===== src/rtl/stft_frame_scheduler.sv =====
// Analysis-side frame scheduler: writes samples into a circular BRAM and, every hop,
// streams the latest FRAME_LEN samples to the FFT as a real-only complex frame.
module stft_frame_scheduler #(
  parameter int FRAME_LEN = 2048,
  parameter int HOP_LEN   = 512,
  parameter int BUF_AW    = 12,
  parameter int SMP_W     = 18
) (
  input  logic                         clk,
  input  logic                         rst,
  input  logic [SMP_W-1:0]             sample_in,
  input  logic                         sample_in_valid,
  output logic                         buf_wr_en,
  output logic [BUF_AW-1:0]            buf_wr_addr,
  output logic [SMP_W-1:0]             buf_wr_data,
  output logic                         buf_rd_en,
  output logic [BUF_AW-1:0]            buf_rd_addr,
  input  logic [SMP_W-1:0]             buf_rd_data,
  output logic [2*SMP_W-1:0]           fft_data,
  output logic [$clog2(FRAME_LEN)-1:0] fft_user,
  output logic                         fft_valid,
  output logic                         fft_last,
  input  logic                         fft_ready,
  input  logic                         frame_done,
  output logic                         busy,
  output logic [15:0]                  drop_cnt,
  output logic [1:0]                   fsm_state
);

  localparam int IDX_W = $clog2(FRAME_LEN);
  localparam int HOP_W = $clog2(HOP_LEN);
  localparam logic [IDX_W:0] FILL_FULL = (IDX_W+1)'(FRAME_LEN);

  typedef enum logic [1:0] {
    IDLE      = 2'd0,
    STREAM    = 2'd1,
    WAIT_DONE = 2'd2
  } state_t;

  state_t            state;
  logic [BUF_AW-1:0] wr_ptr;
  logic [BUF_AW-1:0] wr_ptr_next;
  logic [IDX_W:0]    fill;
  logic [IDX_W:0]    fill_next;
  logic [HOP_W-1:0]  hop_cnt;
  logic              pending;
  logic [BUF_AW-1:0] frame_base;
  logic [BUF_AW-1:0] rd_base;
  logic              hop_event;
  logic              start_frame;

  logic [IDX_W:0]    rd_idx;
  logic              rd_inflight;
  logic [IDX_W-1:0]  rd_tag;
  logic [SMP_W-1:0]  sk_data [2];
  logic [IDX_W-1:0]  sk_idx  [2];
  logic              sk_wsel;
  logic              sk_rsel;
  logic [1:0]        sk_cnt;
  logic [2:0]        sk_occ;
  logic              issue;
  logic              pop;

  assign buf_wr_en   = sample_in_valid;
  assign buf_wr_addr = wr_ptr;
  assign buf_wr_data = sample_in;

  assign wr_ptr_next = wr_ptr + BUF_AW'(1);
  assign fill_next   = (fill == FILL_FULL) ? fill : fill + (IDX_W+1)'(1);
  assign hop_event   = sample_in_valid && (hop_cnt == HOP_W'(HOP_LEN - 1)) &&
                       (fill_next == FILL_FULL);
  // The pending request is consumed this cycle, so a coincident hop re-arms it rather than dropping.
  assign start_frame = (state == IDLE) && pending;

  always_ff @(posedge clk or negedge rst) begin
    if (!rst) begin
      wr_ptr     <= '0;
      fill       <= '0;
      hop_cnt    <= '0;
      pending    <= 1'b0;
      frame_base <= '0;
      drop_cnt   <= '0;
    end else begin
      if (sample_in_valid) begin
        wr_ptr  <= wr_ptr_next;
        fill    <= fill_next;
        hop_cnt <= hop_cnt + HOP_W'(1);
      end
      if (hop_event && (!pending || start_frame)) begin
        pending    <= 1'b1;
        frame_base <= wr_ptr_next - BUF_AW'(FRAME_LEN);
      end else if (start_frame) begin
        pending <= 1'b0;
      end
      if (hop_event && pending && !start_frame && (drop_cnt != 16'hFFFF)) begin
        drop_cnt <= drop_cnt + 16'd1;
      end
    end
  end

  // Output handshake: a beat transfers on any cycle where fft_valid && fft_ready; while
  // fft_valid is high and fft_ready low, fft_data/user/last are held unchanged.
  assign fft_valid = (sk_cnt != 2'd0);
  assign fft_data  = {{SMP_W{1'b0}}, sk_data[sk_rsel]};
  assign fft_user  = sk_idx[sk_rsel];
  assign fft_last  = fft_valid && (fft_user == IDX_W'(FRAME_LEN - 1));
  assign pop       = fft_valid && fft_ready;

  // A new read may issue only if the skid buffer can still absorb it after in-flight data lands.
  assign sk_occ    = {1'b0, sk_cnt} + {2'b00, rd_inflight};
  assign issue     = (state == STREAM) && !rd_idx[IDX_W] && (sk_occ < (3'd2 + {2'b00, pop}));

  assign buf_rd_en   = issue;
  assign buf_rd_addr = rd_base + BUF_AW'(rd_idx[IDX_W-1:0]);
  assign busy        = (state != IDLE);
  assign fsm_state   = state;

  always_ff @(posedge clk or negedge rst) begin
    if (!rst) begin
      state       <= IDLE;
      rd_base     <= '0;
      rd_idx      <= '0;
      rd_inflight <= 1'b0;
      rd_tag      <= '0;
      sk_data[0]  <= '0;
      sk_data[1]  <= '0;
      sk_idx[0]   <= '0;
      sk_idx[1]   <= '0;
      sk_wsel     <= 1'b0;
      sk_rsel     <= 1'b0;
      sk_cnt      <= 2'd0;
    end else begin
      rd_inflight <= issue;
      if (issue) begin
        rd_tag <= rd_idx[IDX_W-1:0];
        rd_idx <= rd_idx + (IDX_W+1)'(1);
      end
      if (rd_inflight) begin
        sk_data[sk_wsel] <= buf_rd_data;
        sk_idx[sk_wsel]  <= rd_tag;
        sk_wsel          <= ~sk_wsel;
      end
      if (pop) begin
        sk_rsel <= ~sk_rsel;
      end
      case ({rd_inflight, pop})
        2'b10:   sk_cnt <= sk_cnt + 2'd1;
        2'b01:   sk_cnt <= sk_cnt - 2'd1;
        default: sk_cnt <= sk_cnt;
      endcase

      case (state)
        IDLE: begin
          if (pending) begin
            state   <= STREAM;
            rd_idx  <= '0;
            rd_base <= frame_base;
          end
        end
        STREAM: begin
          if (pop && fft_last) begin
            state <= WAIT_DONE;
          end
        end
        WAIT_DONE: begin
          if (frame_done) begin
            state <= IDLE;
          end
        end
        default: state <= IDLE;
      endcase
    end
  end

endmodule

===== config.mk =====
export PLATFORM = asap7
export DESIGN_NAME = stft_frame_scheduler
export DESIGN_NICKNAME = d
export VERILOG_FILES = /design/src/rtl/stft_frame_scheduler.sv
export SDC_FILE = /design/constraint.sdc
export NUM_CORES = 1
export LEC_CHECK = 0
export ABC_CLOCK_PERIOD_IN_PS = 720
export BUFFER_PORTS_ARGS = -buffer_cell BUFx2_ASAP7_75t_R
export CAP_MARGIN = 20
export CORE_UTILIZATION = 62
export CORNER = BC
export CTS_CLUSTER_DIAMETER = 5
export DETAILED_ROUTE_END_ITERATION = 8
export PLACE_DENSITY = 0.95
export SLEW_MARGIN = 10
export SYNTH_ARGS = -nofsm -noshare
export SYNTH_HDL_FRONTEND = slang
export SYNTH_SLANG_ARGS = --single-unit

===== constraint.sdc =====
# times in ps, capacitances in fF
create_clock -name clk -period 720 [get_ports clk]
set_input_delay 108 -clock clk [delete_from_list [all_inputs] [get_ports clk]]
set_output_delay 108 -clock clk [all_outputs]
set_load 5 [all_outputs]

Word level (Yosys, flattened, before mapping):

Cells that the tools add are included.

* flip-flop bits (word level): 162
* bits of input ports: 41
* output and inout port bits: 112
* word-level logic and storage cells: 96

* add/subtract/negate cells: 11
* order comparisons: 4
* eq/ne operators: 12
* mux-type cells: 23
* bitwise operators: 4
* reduce and logical (&&, ||, !) cells: 24

Operators with widths (count)
* $mux 18: 4
* $mux 12: 4
* $mux 11: 4
* $add 12x1->12 const B: 3
* $bwmux 36: 1
* $eq 12x12->1 const B: 2
* $bwmux 22: 1
* $demux 18 s1: 1
* $add 16x1->16 const B: 1
* $ne 16x16->1 const B: 1
* $logic_and 1x1->1: 13
* $add 12x11->12: 1
* $sub 12x12->12 const B: 1
* $demux 11 s1: 1
* $eq 11x11->1 const B: 1
* $add 9x1->9 const B: 1
* $eq 9x9->1 const B: 1
* $reduce_bool 2->1: 4
* $mux 2: 3
* $pmux 2 s3: 1
* $eq 2x1->1 const B: 2
* $eq 2x2->1 const B: 2
* $ge 2x2->1 const B: 2
* $ne 2x2->1 const B: 2
* 16 further kinds: 21

Logic depth before layout (Yosys ltp):

Gate-level depths: netlist of run 1.

* depth in word-level cells: 9
* depth in mapped cells: 11

Worst setup path before layout of run 1:

OpenSTA, ideal clock, no wires.

* path kind: register -> output
* start: reg rd_idx[0]
* end: out buf_rd_addr[10]
* arrival time: 253.3 ps
* data required time: 612.0 ps
* path slack: 358.7 ps
* stages on the path, launching flop included: 12
* buffers on the path: 1
* cells stage by stage: DFFASRHQNx1 BUFx2 OR2x2 INVx1 FAx1 AOI22x1 AO221x1 AO221x1 NAND2x1 MAJx2 MAJx2 XNOR2x2

* word-level cells in the longest chain between the ends: 1

RTL lines
* start: declaration: line 52 `logic [IDX_W:0] rd_idx;`
* start signal: assignment: line 136 `rd_idx <= rd_idx + (IDX_W+1)'(1);`
* $add 12x11->12: line 114 `assign buf_rd_addr = rd_base + BUF_AW'(rd_idx[IDX_W-1:0]);`
* end: declaration: line 17 `output logic [BUF_AW-1:0] buf_rd_addr,`

No other way between the ends.

Worst setup path after layout of run 1:

Same ends and word-level chain as after synthesis.

==> flow_summary.ini, run 1 <==
[status]
status = finished with violations
violations = slew limit

[logic_synthesis]
synth_area_leaders = DFFASRHQNx1, OA21x2, NAND2x1
synthCells = 862
syn_area_um2 = 128
ys_warn_count = 1
synth_area_leader_cell = DFFASRHQNx1
avgSynthCellArea_um2 = 0.148
synth_cell_type_count = 37
synth_top_area_share = 0.480
ys_ff_latch = 162
ys_seq_area_frac = 0.480

[setup_path]
start_kind = flip-flop
crit_arrival_ps = 346
critPathKind = reg -> out
critPathCapture = buf_rd_addr[10]
cp_num_cells = 11
cp-startpoint = rd_idx[0]
reg2reg_slack_ps = 360
cpPeakStageDelay_ps = 60
rr_worst_depth = 8
worstPathRequired_ps = 612
path_delay_family = adder cells
cp_cell_sequence = OR2x2, INVx1, FAx1, AOI22x1, AO221x1, AO221x1, NAND2x1, MAJx2, MAJx2, XNOR2x2, BUFx2
critPathMaxFanout = 7
cp-end-kind = primary output
r2r-end = rd_idx[9]
slowest_stage = DFFASRHQNx1
r2r-start = rd_inflight
critPathBufInv = 2

[timing]
setup_viol = 0
slew_headroom = -0.105
tightestPinTransition_ps = 354
rsz0062_at_grt = no
slew_viol_final = 92
fin_crit_sh = 0.631
period_minus_slack_ps = 454
max_freq_mhz = 2200
hold_viol = 0
clock_skew_ps = 4.33
tns_ps = 0

[floorplan]
core_area_um2 = 201
dieArea_um2 = 268
die_h_um = 16.4
fp.dieW_um = 16.4
ios = 153
rows = 52
start_util = 0.637

[pwr]
p_leak_nw = 72.6
peakVddDrop_v = 0.00392
power_density_nw_per_um2 = 12700
total_power_mw = 1.84

[detailed_routing]
drt_pass1_iterations = 6
drc = 0
drt.antenna.violating_nets = 0
drt_iter0_drc = 227
viasPerCell = 6.79
wire_per_inst_um = 1.84
routed_wl_um = 2180
vias = 8064

[layout]
final_util = 0.720
final_cell_mix = DFFASRHQNx1, TIEHIx1, BUFx2
final_layout_size_suffix_gt1_frac = 0.325
syn_to_final_growth_pct = 13.1
diodes = 0
nets = 1113

[global_routing]
track_usage = 0.100
grt_remaining_overflow = 0
grt_first_pass_wirelength_um = 3530
grt_start_max_net_pins = 129
grt_pass1_vias = 7456

[clocking]
post_cts_resized = 0
numCtsBuffers = 17
clk_latency_ps = 63
tritoncts = built
htree_num_levels = 4
cts_setup_buffers = 0
cts.sinks = 162
ctsHoldBuffers = 0
ctsLongestPathBuffers = 2
clk_pin_slew_worst_paths_ps = 13
root_buffer = BUFx4

[place]
port_buffers = 98
gp_congestion = 0.549
dpl.hpwl_um = 1570

[hold_path]
holdPathStages = 1
hold_class = reg -> reg
hp-start = drop_cnt[15]

[flow_run]
drv_cap = 0
==> metal layers <==
layer / vias to the layer above / global-route usage / routed length, um / share of wire
M2: 4416 / 0.224 / 709 / 0.33
M4: 117 / 0.0307 / 257 / 0.12
M6: 0 / 0.00118 / 1 / 0.00046
M5: 12 / 0.0276 / 75 / 0.034
M7: - / 0 / 0 / 0
M1: 2994 / - / - / -
M3: 525 / 0.208 / 1140 / 0.52
==> Yosys cell counts, drive strengths merged <==
| master | instances |
|---|---|
| TIEHI | 1 |
| AND4 | 5 |
| OR3 | 37 |
| AO31 | 1 |
| AOI21 | 34 |
| OAI22 | 1 |
| OR5 | 11 |
| OA211 | 5 |
| TIELO | 1 |
| DFFASRHQN | 162 |
| AND2 | 53 |
| NAND2 | 78 |
| XOR2 | 22 |
| OR2 | 14 |
| AND5 | 1 |
| NOR2 | 36 |
| OR4 | 10 |
| FA | 1 |
| AOI22 | 3 |
| NOR3 | 3 |
| BUF | 89 |
| OAI21 | 18 |
| AND3 | 25 |
| AO221 | 3 |
| INV | 81 |
| AO21 | 48 |
| OA21 | 67 |
| AO211 | 2 |
| XNOR2 | 45 |
| MAJ | 4 |
| AO22 | 1 |
==> flip-flops by register name, indices dropped and copies added, names as in the netlist, 9 cells and up <==
name         cells
frame_base      12
hop_cnt          9
rd_tag          11
buf_wr_addr     12
drop_cnt        16
sk_idx          22
fill            12
rd_base         12
rd_idx          12
sk_data         36
==> report_power, final <==
| part | internal, mW | total, mW | switching (mW) |
|---|---|---|---|
| Sequential | 0.495 | 0.644 | 0.150 |
| Combinational | 0.421 | 0.879 | 0.457 |
| Clock | 0.177 | 0.312 | 0.136 |
| Total | 1.09 | 1.84 | 0.743 |
==> kinds of logic (layout without fill, tap and decap cells) <==
| kind of cell | Yosys count | count (layout) | share of synthesized area |
|---|---|---|---|
| compound gates | 183 | 183 | 0.153 |
| xor+xnor | 67 | 67 | 0.0844 |
| fa+ha+maj | 5 | 5 | 0.00570 |
| buf+inv | 170 | 214 | 0.0813 |
| flops | 162 | 162 | 0.480 |
| other cells | 2 | 180 | 0.000684 |
| simple gates | 273 | 273 | 0.195 |
==> metrics by stage <==
stage / area, um2 / hold WS [ps] / instances / setup WS [ps]
2_1_floorplan: 136 / 37.8 / 1040 / 359
3_3_place_gp: 139 / 39.1 / 1155 / 297
3_5_place_dp: 139 / 39.6 / 1155 / 293
4_1_cts: 144 / 40.2 / 1187 / 266
5_1_grt: 145 / 41.3 / 1188 / 254
6_report: 145 / 39.8 / 1188 / 266
==> worst min-delay path by stage <==
stage	to	slack, ps
2_1_floorplan	drop_cnt[15]	38
3_3_place_gp	drop_cnt[15]	39
3_5_place_dp	rd_idx[11]	40
4_1_cts	rd_idx[11]	40
5_1_grt	drop_cnt[15]	41
6_report	drop_cnt[15]	40
==> cell type report <==
cell class	instances	area (um2)
Clock buffer	23	4.39
Fill cell	916	56.2
Tie cell	180	7.87
Tap cell	104	3.03
Inverter	81	3.54
Sequential cell	162	61.4
Timing Repair Buffer	101	7.60
Multi-Input combinational cell	528	56.0
Clock inverter	9	0.831
Power figures use the tool's default switching activity.
==> run 2, diff against run 1 <==
--- a/config.mk
+++ b/config.mk
@@ -5,14 +5,14 @@
 export SDC_FILE = /design/constraint.sdc
 export NUM_CORES = 1
 export LEC_CHECK = 0
-export ABC_CLOCK_PERIOD_IN_PS = 720
+export ABC_CLOCK_PERIOD_IN_PS = 460
 export BUFFER_PORTS_ARGS = -buffer_cell BUFx2_ASAP7_75t_R
 export CAP_MARGIN = 20
-export CORE_UTILIZATION = 62
+export CORE_UTILIZATION = 58
 export CORNER = BC
 export CTS_CLUSTER_DIAMETER = 5
 export DETAILED_ROUTE_END_ITERATION = 8
-export PLACE_DENSITY = 0.95
+export PLACE_DENSITY = 0.94
 export SLEW_MARGIN = 10
 export SYNTH_ARGS = -nofsm -noshare
 export SYNTH_HDL_FRONTEND = slang
==> constraint.sdc (replaced) <==
# times in ps, capacitances in fF
create_clock -name clk -period 460 [get_ports clk]
set_input_delay 69 -clock clk [delete_from_list [all_inputs] [get_ports clk]]
set_output_delay 69 -clock clk [all_outputs]
set_load 5 [all_outputs]
==> run 2 against run 1 <==
The run now ends clean. Register-to-register slack worse by 220 ps. Combinational power is 55% higher. Critical path depth stayed put. Worst hold slack worse by 29 ps. Critical endpoint unchanged. Largest cell class unchanged. Highest routed layer unchanged.
==> flow_summary.ini, run 2 (synthesis gave the netlist of run 1 again) <==
[clocking]
clk_latency_ps = 63
htree_num_levels = 4
clk_pin_slew_worst_paths_ps = 13
post_cts_resized = 0
ctsHoldBuffers = 0
numCtsBuffers = 17
ctsLongestPathBuffers = 2
cts.sinks = 162
root_buffer = BUFx4
cts_setup_buffers = 0
tritoncts = built

[layout]
diodes = 0
fillers = 1028
instances_no_fill = 1195
final_util = 0.675
nets = 1118
final_layout_size_suffix_gt1_frac = 0.327
final_cell_mix = DFFASRHQNx1, TIEHIx1, BUFx2
largestRegisters = sk_data: 36 flops, sk_idx: 22 flops, drop_cnt: 16 flops
top_register = sk_data
largest_reg_flops = 36
syn_to_final_growth_pct = 13.8

[global_routing]
grt_pass1_vias = 7515
grt_first_pass_wirelength_um = 3520
grt_start_max_net_pins = 55
track_usage = 0.0930
grt_remaining_overflow = 0

[timing]
hold_viol = 0
fin_crit_sh = 0.899
slew_headroom = 0.565
clock_skew_ps = 4.22
tightestPinTransition_ps = 139
setup_viol = 0
slew_viol_final = 0
max_freq_mhz = 2420
period_minus_slack_ps = 414
tns_ps = 0
worst_hold_slack_ps = 11.2
rsz0062_at_grt = no

[floorplan]
fp.dieW_um = 16.8
dieArea_um2 = 284
die_h_um = 16.8
start_util = 0.593
core_area_um2 = 216
rows = 54
ios = 153

[status]
status = completed

[detailed_routing]
vias = 8000
drt.antenna.violating_nets = 0
wire_per_inst_um = 1.77
drt_pass1_iterations = 4
drt_iter0_drc = 173
drc = 0
viasPerCell = 6.69
routed_wl_um = 2120

[pwr]
p_leak_nw = 73.1
total_power_mw = 2.85
power_density_nw_per_um2 = 19600
peakVddDrop_v = 0.00724

[setup_path]
cp-end-kind = primary output
start_kind = flip-flop
rr_worst_depth = 7
critPathMaxFanout = 7
critPathKind = reg -> out
crit_arrival_ps = 345
worstPathRequired_ps = 391

[place]
dpl.hpwl_um = 1570
port_buffers = 98
dp.cells = 1165
gp_congestion = 0.566

[hold_path]
hold_class = in -> async

[flow_run]
drv_cap = 0
==> run 2: layer usage <==
metal	vias to the layer above	GRT usage	wire length, um
M7	-	0	0
M6	0	0.00111	1
M2	4391	0.213	726
M3	497	0.189	1070
M4	101	0.0290	263
M5	10	0.0253	62
M1	3001	-	-
==> run 2: worst max-delay path: stages (launching register included) <==
cell and delay [ps]:
DFFASRHQNx1 60, OR2x2 23, INVx1 9, FAx1 30, AOI22x1 16, AO221x1 28, AO221x1 22, NAND2x1 14
MAJx2 19, MAJx2 17, XNOR2x2 24, BUFx2 19
==> run 2: power by group <==
part,switching (mW),internal (mW),leakage (nW)
clock network,0.198,0.286,4.73
registers,0.235,0.773,18.9
logic,0.704,0.655,49.4
total,1.14,1.71,73.1
==> run 2: layout make-up <==
cell class                 instances  area (um2)  area share
clock buffer                      24        4.62      0.0318
clock inverter                     6       0.714     0.00491
inverter                          81        3.54      0.0243
multi-input combinational        528        56.0       0.385
sequential                       162        61.4       0.422
tap                              108        3.15      0.0216
tie                              180        7.87      0.0541
timing repair buffer             106        8.21      0.0564
==> run 2: worst paths after layout <==
check	slack (ps)	endpoint	startpoint
min	11	sk_data[10]	rst
max in group asynchronous	358	buf_wr_addr[5]	rst
min reg2reg	41	rd_idx[11]	rd_idx[11]
max	46	buf_rd_addr[10]	rd_idx[0]
min in group clk	19	sk_data[33]	buf_rd_data[15]
max reg2reg	140	drop_cnt[2]	fill[0]
==> run 2: per-stage QoR <==
stage / worst slack, ps / area (um2)
after floorplan: 138 / 136
after global placement: 114 / 140
after detailed placement: 112 / 140
after CTS: 45.1 / 146
after global routing: 34.7 / 146
final: 46.5 / 146
